File: config.mk
export PLATFORM = ihp-sg13g2
export DESIGN_NAME = eth_tx_arb
export DESIGN_NICKNAME = d
export VERILOG_FILES = /design/src/rtl/eth_tx_arb.sv
export SDC_FILE = /design/constraint.sdc
export NUM_CORES = 1
export LEC_CHECK = 0
export BUFFER_PORTS_ARGS = -buffer_cell sg13g2_buf_2
export CAP_MARGIN = 5
export CORE_MARGIN = 25
export CORE_UTILIZATION = 60
export DETAILED_ROUTE_END_ITERATION = 16
export MAX_ROUTING_LAYER = Metal4
export PLACE_DENSITY = 0.88
export RECOVER_POWER = 50
export SLEW_MARGIN = 5
export SYNTH_ARGS = -nofsm -noshare
export SYNTH_HDL_FRONTEND = slang
export SYNTH_SLANG_ARGS = --single-unit
export TNS_END_PERCENT = 1
File: constraint.sdc
create_clock -name Clk -period 2.1 [get_ports Clk]
set_input_delay 0.42 -clock Clk [delete_from_list [all_inputs] [get_ports Clk]]
set_output_delay 0.42 -clock Clk [all_outputs]
set_load 0.01 [all_outputs]
File: src/rtl/eth_tx_arb.sv
// Two-requester round-robin arbiter feeding the eth_tx payload FIFO: forwards one frame at a
// time, pads short frames, truncates long ones, then holds ownership until transmit and gap end.
module eth_tx_arb #(
  parameter int unsigned pMIN_PAYLOAD = 46,
  parameter int unsigned pMAX_PAYLOAD = 1500,
  parameter int unsigned pIFG_CYCLES  = 48
) (
  input  logic       Clk,
  input  logic       Rst_n,
  input  logic [7:0] Req0_Byte,
  input  logic       Req0_Valid,
  input  logic       Req0_Last,
  output logic       Req0_Ready,
  input  logic [7:0] Req1_Byte,
  input  logic       Req1_Valid,
  input  logic       Req1_Last,
  output logic       Req1_Ready,
  output logic [7:0] Eth_Byte,
  output logic       Eth_Byte_Valid,
  output logic       Eth_Pkt_Rdy,
  input  logic       Tx_En,
  output logic [1:0] Grant,
  output logic       Trunc_Err
);

  localparam logic [2:0] IDLE       = 3'd0;
  localparam logic [2:0] XFER       = 3'd1;
  localparam logic [2:0] DRAIN      = 3'd2;
  localparam logic [2:0] PAD        = 3'd3;
  localparam logic [2:0] KICK       = 3'd4;
  localparam logic [2:0] WAIT_START = 3'd5;
  localparam logic [2:0] WAIT_END   = 3'd6;
  localparam logic [2:0] IFG        = 3'd7;

  localparam int unsigned IFG_W = $clog2(pIFG_CYCLES + 1);
  localparam logic [10:0] MIN_CNT = 11'(pMIN_PAYLOAD);
  localparam logic [10:0] MAX_CNT = 11'(pMAX_PAYLOAD);
  // The IDLE cycle and the grant cycle complete the gap, so the counter covers the rest.
  localparam logic [IFG_W-1:0] IFG_LOAD = IFG_W'(pIFG_CYCLES - 3);

  logic [2:0]       state_q, state_d;
  logic [1:0]       grant_q, grant_d;
  logic             rr_ptr_q, rr_ptr_d;
  logic [10:0]      byte_cnt_q, byte_cnt_d;
  logic [IFG_W-1:0] ifg_cnt_q, ifg_cnt_d;
  logic [7:0]       eth_byte_q, eth_byte_d;
  logic             eth_valid_q, eth_valid_d;
  logic             pkt_rdy_q, pkt_rdy_d;
  logic             trunc_q, trunc_d;

  logic        rx_open;
  logic        sel_valid;
  logic        sel_last;
  logic [7:0]  sel_byte;
  logic        accept;
  logic [10:0] cnt_inc;

  assign rx_open    = (state_q == XFER) || (state_q == DRAIN);
  assign Req0_Ready = rx_open & grant_q[0];
  assign Req1_Ready = rx_open & grant_q[1];

  assign sel_valid = grant_q[0] ? Req0_Valid : Req1_Valid;
  assign sel_last  = grant_q[0] ? Req0_Last  : Req1_Last;
  assign sel_byte  = grant_q[0] ? Req0_Byte  : Req1_Byte;
  assign accept    = rx_open & sel_valid;
  assign cnt_inc   = byte_cnt_q + 11'd1;

  always_comb begin
    // NOTE: every variable gets a default before the case so no path leaves it unassigned (no latches).
    state_d     = state_q;
    grant_d     = grant_q;
    rr_ptr_d    = rr_ptr_q;
    byte_cnt_d  = byte_cnt_q;
    ifg_cnt_d   = ifg_cnt_q;
    eth_byte_d  = 8'h00;
    eth_valid_d = 1'b0;
    pkt_rdy_d   = 1'b0;
    trunc_d     = 1'b0;

    case (state_q)
      IDLE: begin
        if (Req0_Valid || Req1_Valid) begin
          // rr_ptr_q set means requester 1 holds priority when both ask.
          if (Req0_Valid && (!Req1_Valid || !rr_ptr_q)) grant_d = 2'b01;
          else                                          grant_d = 2'b10;
          byte_cnt_d = '0;
          state_d    = XFER;
        end
      end

      XFER: begin
        if (accept) begin
          eth_valid_d = 1'b1;
          eth_byte_d  = sel_byte;
          byte_cnt_d  = cnt_inc;
          if (sel_last) begin
            state_d = (cnt_inc < MIN_CNT) ? PAD : KICK;
          end else if (cnt_inc == MAX_CNT) begin
            state_d = DRAIN;
            trunc_d = 1'b1;
          end
        end
      end

      DRAIN: begin
        if (accept && sel_last) state_d = KICK;
      end

      PAD: begin
        eth_valid_d = 1'b1;
        byte_cnt_d  = cnt_inc;
        if (cnt_inc == MIN_CNT) state_d = KICK;
      end

      KICK: begin
        // Registered pulse lands one cycle after the final FIFO write.
        pkt_rdy_d = 1'b1;
        state_d   = WAIT_START;
      end

      WAIT_START: begin
        if (Tx_En) state_d = WAIT_END;
      end

      WAIT_END: begin
        if (!Tx_En) begin
          state_d   = IFG;
          ifg_cnt_d = IFG_LOAD;
        end
      end

      IFG: begin
        if (ifg_cnt_q == '0) begin
          state_d  = IDLE;
          grant_d  = 2'b00;
          rr_ptr_d = grant_q[0];
        end else begin
          ifg_cnt_d = ifg_cnt_q - 1'b1;
        end
      end

      default: state_d = IDLE;
    endcase
  end

  // NOTE: state flops use non-blocking assignments so every flop samples pre-edge values.
  always_ff @(posedge Clk or negedge Rst_n) begin
    if (!Rst_n) begin
      state_q     <= IDLE;
      grant_q     <= 2'b00;
      rr_ptr_q    <= 1'b0;
      byte_cnt_q  <= '0;
      ifg_cnt_q   <= '0;
      eth_byte_q  <= 8'h00;
      eth_valid_q <= 1'b0;
      pkt_rdy_q   <= 1'b0;
      trunc_q     <= 1'b0;
    end else begin
      state_q     <= state_d;
      grant_q     <= grant_d;
      rr_ptr_q    <= rr_ptr_d;
      byte_cnt_q  <= byte_cnt_d;
      ifg_cnt_q   <= ifg_cnt_d;
      eth_byte_q  <= eth_byte_d;
      eth_valid_q <= eth_valid_d;
      pkt_rdy_q   <= pkt_rdy_d;
      trunc_q     <= trunc_d;
    end
  end

  assign Eth_Byte       = eth_byte_q;
  assign Eth_Byte_Valid = eth_valid_q;
  assign Eth_Pkt_Rdy    = pkt_rdy_q;
  assign Grant          = grant_q;
  assign Trunc_Err      = trunc_q;

endmodule
==> results.json, run 1 <==
{
  "outcome": "finished clean",
  "cts_buffers": 9,
  "seq_area_mm2": 0.00167,
  "setup_tns_ps": 0,
  "drive_above_1_share": 0.147,
  "hold_buffers": 0,
  "area_growth_pct": 14.4,
  "vdd_ir_drop_max_mv": 5.44,
  "via_per_inst": 5.99,
  "hpwlAfterDp_um": 5190,
  "wire_per_inst_um": 22.6,
  "cp_data_required_time_ps": 1680,
  "fin_hold_ws_ps": 321,
  "synth_xor_area_frac": 0,
  "leakage_nw": 111,
  "fin_area_mm2": 0.00396,
  "yosys_register_bits": 34,
  "rsz0062_at_grt": "false",
  "crit_path_start_kind": "flip-flop",
  "nets": 304,
  "design.die.area_mm2": 0.0159,
  "finalClockSkew_ps": 8.58,
  "initial_core_util": 0.639,
  "boundaryPins": 38,
  "clockBufferDepth": 2,
  "n_fill_cell": 259,
  "grt_pass1_wl_um": 10600,
  "clock.fmax_mhz": 650,
  "finalCriticalPeriod_ps": 1540,
  "drtIter0Drc": 67,
  "drt_pass1_iterations": 4,
  "avgSynthCellArea_um2": 15.3,
  "min_period_over_period": 0.733,
  "ant_nets": 0,
  "grt_pass1_vias": 1755,
  "antenna_found_initial": 0,
  "track_usage": 0.0819,
  "grt_max_degree": 9,
  "yosysWarningCount": 1,
  "crit_arrival_ps": 1120,
  "synth_mux_area_frac": 0.0215,
  "dpl_worst_slack_ps": 582,
  "globalplace.congestion": 0.691,
  "cts_max_level": 3,
  "fp.dieH_um": 126,
  "cts_repair_resize_count": 0,
  "synth_compound_area_frac": 0.181,
  "clk_latency_ps": 220,
  "critPathKind": "reg -> out",
  "syn-num-nets": 249,
  "tightest_slew_ps": 285,
  "io_buffers": 37,
  "clkTransAtPathRegs_ps": 40,
  "yosys.area_share.simple": 0.272,
  "core_area_mm2": 0.00541,
  "synth_comb_area_leader": "simple AND/OR/NAND/NOR gates",
  "total_power_mw": 2.25,
  "synthCells": 226,
  "worstPathMaxFanout": 8,
  "multi_input_area_mm2": 0.00164,
  "num_antenna_cells": 0,
  "clock-sinks": 34,
  "num_vias": 1708,
  "drv_fanout": 0,
  "ys_types": 28,
  "relSlewSlack": 0.886,
  "wl_um": 6430,
  "hold_viol_final": 0,
  "cap_violations": 0,
  "critPathCaptureType": "primary output",
  "timing.final.ws_setup_ps": 561,
  "power_density_mw_per_mm2": 569,
  "setup_violations": 0,
  "dieWidth_um": 126,
  "placed_area_mm2": 0.00381,
  "hold_class": "reg -> reg",
  "ctsRootBufferMaster": "buf_4",
  "drc": 0,
  "yosysSeqAreaShare": 0.481,
  "taps": 0,
  "cts_setup_buffers": 0,
  "row_count": 19,
  "grt_overflow": 0,
  "slew_violations": 0,
  "cts_tree": "done",
  "syn_area_mm2": 0.00346
}
## registers in the layout (all words and copies together) (netlist names)
register,cells
Eth_Byte_Valid,1
ifg_cnt_q,6
Eth_Byte,8
Grant,2
Eth_Pkt_Rdy,1
rr_ptr_q,1
state_q,3
Trunc_Err,1
byte_cnt_q,11
## final cells by class
type                    instances  area share
inverters                      10      0.0137
clock inverters                 6     0.00825
repair buffers                 52       0.110
clock buffers                   9      0.0330
multi-input cells             174       0.415
flip-flops and latches         34       0.421
## per-stage QoR
stage | instances | utilization
CTS | 285 | 0.734
global route | 285 | 0.731
global placement | 270 | 0.704
detailed placement | 270 | 0.704
floorplan | 226 | -
finish | 285 | 0.731
## Yosys cell counts (all sizes together)
library cell / instances / area [um^2]
nand3b: 1 / 12.7
nor4: 1 / 10.9
nand2b: 11 / 99.8
or4: 4 / 58.1
and3: 4 / 50.8
or3: 2 / 25.4
nand3: 3 / 27.2
nand2: 12 / 87.1
a221oi: 1 / 14.5
o21ai: 35 / 318
inv: 10 / 54.4
nor2b: 4 / 36.3
a21oi: 23 / 209
a22oi: 2 / 21.7
and2: 15 / 136
dfrbpq: 34 / 1670
nor2: 29 / 210
nand4: 6 / 65.3
and4: 2 / 30.8
nor3: 10 / 90.7
buf: 8 / 98.0
a21o: 5 / 63.5
mux2: 4 / 74.4
## path summary, 6_finish.rpt
kind | startpoint | endpoint | slack, ps | depth (start not counted)
max | state_q[1] | Req1_Ready | 560 | 7
min | ifg_cnt_q[2] | ifg_cnt_q[2] | 320 | 1
max reg2reg | state_q[2] | rr_ptr_q | 600 | 7
min reg2reg | ifg_cnt_q[2] | ifg_cnt_q[2] | 320 | 1
max in group asynchronous | Rst_n | Trunc_Err | 1150 | 3
min in group asynchronous | Rst_n | byte_cnt_q[6] | 470 | 1
## cells in the final DEF (no fill, tap or decap), types with 5 or more instances in the layout
| cell type | instances |
|---|---|
| and2_1 | 15 |
| buf_4 | 9 |
| a21o_1 | 5 |
| nor3_1 | 10 |
| a21oi_1 | 23 |
| buf_2 | 31 |
| inv_1 | 16 |
| buf_1 | 21 |
| nor2_1 | 29 |
| nand2b_1 | 11 |
| nand4_1 | 6 |
| dfrbpq_1 | 34 |
| nand2_1 | 12 |
| o21ai_1 | 35 |
## report_power, final
part	internal, mW	switching, mW	total [mW]
clock network	0.165	0.153	0.318
registers	1.12	0.0954	1.22
logic	0.292	0.426	0.718
## worst max-delay path, cell delays in order, from the launching register on
cell and delay, ps:
dfrbpq_1 200, buf_1 170, inv_1 130, nor2_1 100, nor2_1 70, nor2_1 60
and2_1 90, buf_2 80
## routing by layer
layer	track usage	routed length, um
Metal4	0	99
Metal5	-	0
Metal3	0.0951	2950
Metal2	0.146	3380
## cell families (layout without fill, tap and decap cells)
kind of cell,Yosys count,count (layout)
muxes,4,4
AOI/OAI and AO/OA,66,66
buffers and inverters,18,77
and+or+nand+nor,104,104
DFF,34,34
Note: power is estimated with default switching activity, not from simulation.
==> inputs of run 2 (changes only) <==
- CORE_UTILIZATION: 60 -> 50
- PLACE_DENSITY: 0.88 -> 0.78
- clock period: 2.1 -> 1.3 ns (I/O delays scaled with it)
==> results.json, run 2 (same netlist as run 1, synthesis figures left out) <==
{
  "clk_latency_ps": 220,
  "fp.dieH_um": 133,
  "drt_pass1_iterations": 4,
  "cts_max_level": 3,
  "finalClockSkew_ps": 5.65,
  "outcome": "finished clean",
  "wl_metal3_um": 3170,
  "dpl_worst_slack_ps": 55.7,
  "grt_pass1_vias": 1879,
  "finalCriticalPeriod_ps": 1250,
  "grt_pass1_wl_um": 11400,
  "drive_above_1_share": 0.175,
  "row_count": 21,
  "rr_endpoint": "state_q[0]",
  "clockBufferDepth": 2,
  "hold_buffers": 0,
  "grtUsagemetal3": 0.0921,
  "core_area_mm2": 0.00655,
  "dieWidth_um": 133,
  "crit_path_start_kind": "flip-flop",
  "boundaryPins": 38,
  "fin_util": 0.645,
  "crit_arrival_ps": 1360,
  "crit_start": "ifg_cnt_q[1]",
  "cts_buffers": 9,
  "leakage_nw": 167,
  "tightest_slew_ps": 218,
  "taps": 0,
  "rsz0062_at_grt": "true",
  "fin_area_mm2": 0.00422,
  "layout.cells.non_filler": 315,
  "cts_tree": "done",
  "clkTransAtPathRegs_ps": 40,
  "globalplace.congestion": 0.663,
  "metal2Wirelength_um": 3720,
  "grt_max_degree": 9,
  "relSlewSlack": 0.913,
  "initial_core_util": 0.528,
  "clock-sinks": 34,
  "worstPathMaxFanout": 8,
  "hpwlAfterDp_um": 5520,
  "min_period_over_period": 0.964,
  "vdd_ir_drop_max_mv": 9.62,
  "power_density_mw_per_mm2": 909,
  "largest_reg_flops": 11,
  "final_cell_mix": "45 x buf_1, 35 x o21ai_1, 35 x buf_2, 31 x dfrbpq_1, 29 x nor2_1",
  "drc": 0,
  "grt_use_metal2": 0.143,
  "placed_area_mm2": 0.00399,
  "nets": 334,
  "cp_data_required_time_ps": 1400,
  "antenna_found_initial": 0,
  "grt_overflow": 0,
  "mostFrequentLayoutCell": "buf_1",
  "crit_path_end": "state_q[0]",
  "timing.rr.start": "ifg_cnt_q[1]",
  "timing.final.ws_setup_ps": 46.2,
  "drtIter0Drc": 115,
  "io_buffers": 37,
  "dp.cells": 294,
  "hold_class": "in -> reg",
  "largest-register": "byte_cnt_q",
  "area_growth_pct": 22.1,
  "num_vias": 1857,
  "wire_per_inst_um": 22.5,
  "track_usage": 0.0796,
  "metal4_usage": 0.000260,
  "hold_viol_final": 0,
  "critPathCaptureType": "flip-flop",
  "setup_violations": 0,
  "r2r_cells": 7,
  "r2r_slack_ps": 50,
  "wl_um": 7100,
  "drv_fanout": 0,
  "via_per_inst": 5.90,
  "design.die.area_mm2": 0.0177,
  "ant_nets": 0,
  "critPathKind": "reg -> reg",
  "clock.fmax_mhz": 798,
  "ctsRootBufferMaster": "buf_4",
  "num_antenna_cells": 0,
  "grt_busiest_layer": "Metal2",
  "cap_violations": 0,
  "slew_violations": 0,
  "route.metal4.wl_um": 207
}
[run 2: changes by cell type in the layout (fill, tap and decap cells not counted), sizes merged]
cell | before | now
buf | 61 | 91
[run 2: cell type report]
type,count,area (um^2)
Fill cell,350,2330
Sequential cell,34,1670
Multi-Input combinational cell,174,1660
Timing Repair Buffer,82,673
Clock buffer,9,131
Inverter,10,54.4
Clock inverter,6,32.7
[run 2: what timing repair did]
item                                    4_1_cts  5_1_grt
setup buffers                                 0        6
pin swaps                                     0        4
resized for setup                             3        8
endpoints found under the setup margin        2       11
[run 2: metal layers]
metal	part of all wire	vias to the layer above
Metal3	0.45	51
Metal5	0	-
Metal2	0.52	806
Metal1	-	1000
Metal4	0.029	0
[run 2: through the flow]
| step | setup TNS [ps] | power [mW] | hold WS [ps] |
|---|---|---|---|
| after floorplan | 0 | 2.85 | 276 |
| final | 0 | 3.84 | 225 |
| after global placement | 0 | 3.22 | 290 |
| after CTS | 0 | 3.79 | 213 |
| after global routing | -39.7 | 4.09 | 203 |
| after detailed placement | 0 | 3.25 | 302 |
[run 2: worst min-delay path by stage]
stage | end | cells past startpoint | slack [ps] | from
6_report | Eth_Byte[0] | 3 | 230 | Req1_Byte[0]
3_5_place_dp | ifg_cnt_q[4] | 2 | 300 | ifg_cnt_q[4]
2_1_floorplan | ifg_cnt_q[4] | 2 | 280 | ifg_cnt_q[4]
5_1_grt | Eth_Byte[2] | 3 | 200 | Req1_Byte[2]
4_1_cts | Eth_Byte[0] | 3 | 210 | Req1_Byte[0]
3_3_place_gp | ifg_cnt_q[4] | 2 | 290 | ifg_cnt_q[4]
[run 2: worst max-delay path, cell delays in order (launching register included)]
cell and delay [ps]:
dfrbpq_1 190, or3_1 150, or4_1 210, a22oi_1 150
nand3_1 100, buf_4 110, and2_1 80, or4_1 150
[run 2: report_power, final]
| part | internal [mW] | switching (mW) |
|---|---|---|
| Clock | 0.267 | 0.247 |
| Combinational | 0.587 | 0.782 |
| Sequential | 1.82 | 0.137 |
| Total | 2.67 | 1.17 |
==> inputs of run 3 (changes only) <==
- CORE_UTILIZATION: 50 -> 40
- PLACE_DENSITY: 0.78 -> 0.64
- SLEW_MARGIN: 5 -> 20
==> results.json, run 3 (same netlist as run 1, synthesis figures left out) <==
{
  "crit_arrival_ps": 1350,
  "wire_per_inst_um": 23.0,
  "outcome": "finished clean",
  "dieWidth_um": 143,
  "setup_tns_ps": 0,
  "hpwlAfterDp_um": 5620,
  "hold_viol_final": 0,
  "track_usage": 0.0720,
  "setup_violations": 0,
  "wl_um": 7240,
  "hold_class": "in -> reg",
  "final_cell_mix": "42 x buf_1, 36 x buf_2, 35 x o21ai_1, 31 x dfrbpq_1, 28 x nor2_1",
  "finalCriticalPeriod_ps": 1230,
  "antenna_found_initial": 0,
  "cts_tree": "done",
  "leakage_nw": 276,
  "largest-register": "byte_cnt_q",
  "design.die.area_mm2": 0.0205,
  "grt_overflow": 0,
  "globalplace.congestion": 0.644,
  "dp.cells": 292,
  "grt_pass1_vias": 1886,
  "layout.cells.non_filler": 315,
  "drc": 0,
  "num_vias": 1864,
  "grt_use_metal2": 0.129,
  "min_period_over_period": 0.949,
  "total_power_mw": 3.94,
  "critPathCaptureType": "flip-flop",
  "clk_latency_ps": 230,
  "mostFrequentLayoutCell": "buf_1",
  "grt_busiest_layer": "Metal2",
  "clock.fmax_mhz": 811,
  "crit_path_start_kind": "flip-flop",
  "rsz0062_at_grt": "true",
  "clockBufferDepth": 2,
  "relSlewSlack": 0.908,
  "grtUsagemetal3": 0.0827,
  "cap_violations": 0,
  "metal4_usage": 0.000929,
  "num_antenna_cells": 0,
  "boundaryPins": 38,
  "taps": 0,
  "area_growth_pct": 23.0,
  "cts_max_level": 3,
  "cp_data_required_time_ps": 1410,
  "row_count": 24,
  "nets": 334,
  "via_per_inst": 5.92,
  "largest_reg_flops": 11,
  "worstPathMaxFanout": 8,
  "core_area_mm2": 0.00836,
  "power_density_mw_per_mm2": 926,
  "drive_above_1_share": 0.181,
  "tightest_slew_ps": 230,
  "vdd_ir_drop_max_mv": 11.7,
  "initial_core_util": 0.414,
  "drv_fanout": 0,
  "fp.dieH_um": 143,
  "clock-sinks": 34,
  "ant_nets": 0,
  "grt_pass1_wl_um": 11500,
  "drt_pass1_iterations": 4,
  "drtIter0Drc": 125,
  "critPathKind": "reg -> reg",
  "hold_buffers": 0,
  "cts_buffers": 9,
  "grt_max_degree": 9,
  "finalClockSkew_ps": 5.83,
  "slew_violations": 0,
  "n_fill_cell": 494,
  "io_buffers": 37,
  "ctsRootBufferMaster": "buf_4",
  "clkTransAtPathRegs_ps": 40
}
## run 3: worst max-delay path, cell delays in order (launching register included)
cell and delay [ps]:
dfrbpq_1 190, or3_1 160, or4_1 200, a22oi_1 130, nand3_1 90, buf_4 110, nor2_1 70, mux2_1 170
## run 3: per-layer routing
metal   share of wire  wire length, um  vias to the layer above
Metal2           0.51             3720                      823
Metal4          0.030              215                        0
Metal5              0                0                        -
Metal3           0.46             3310                       45
Metal1              -                -                      996
## run 3: per-stage QoR
step	utilization	setup WS [ps]	hold slack, ps	cell area (um^2)
CTS	0.500	22.3	210	4180
finish	0.509	66.6	222	4260
global route	0.509	-27.2	196	4260
floorplan	-	107	276	3460
detailed placement	0.477	54.1	296	3990
global placement	0.477	58.6	291	3990
## run 3: final timing paths
check	start	endpoint	slack [ps]	cells past startpoint
max	ifg_cnt_q[1]	rr_ptr_q	70	7
min	Req1_Byte[1]	Eth_Byte[1]	220	3
max reg2reg	ifg_cnt_q[1]	rr_ptr_q	70	7
min reg2reg	ifg_cnt_q[4]	ifg_cnt_q[4]	300	2
max in group asynchronous	Rst_n	Eth_Byte_Valid	630	2
min in group asynchronous	Rst_n	Grant[0]	380	1
## run 3: repair_timing
item | CTS | global route
setup endpoints to repair | 2 | 14
pin swaps | 0 | 6
setup buffers | 0 | 8
gates resized for setup | 5 | 8
## run 3: layout make-up
cell class                 instances  area, um^2  area share
sequential                        34        1670       0.393
multi-input combinational        174        1650       0.388
clock buffer                       9         131      0.0307
timing repair buffer              82         717       0.168
clock inverter                     6        32.7     0.00767
inverter                          10        54.4      0.0128
## run 3: report_power, final
| part | internal [mW] | switching [mW] | total [mW] |
|---|---|---|---|
| Sequential | 1.82 | 0.145 | 1.96 |
| Clock | 0.267 | 0.261 | 0.528 |
| Combinational | 0.668 | 0.784 | 1.45 |
| Total | 2.75 | 1.19 | 3.94 |
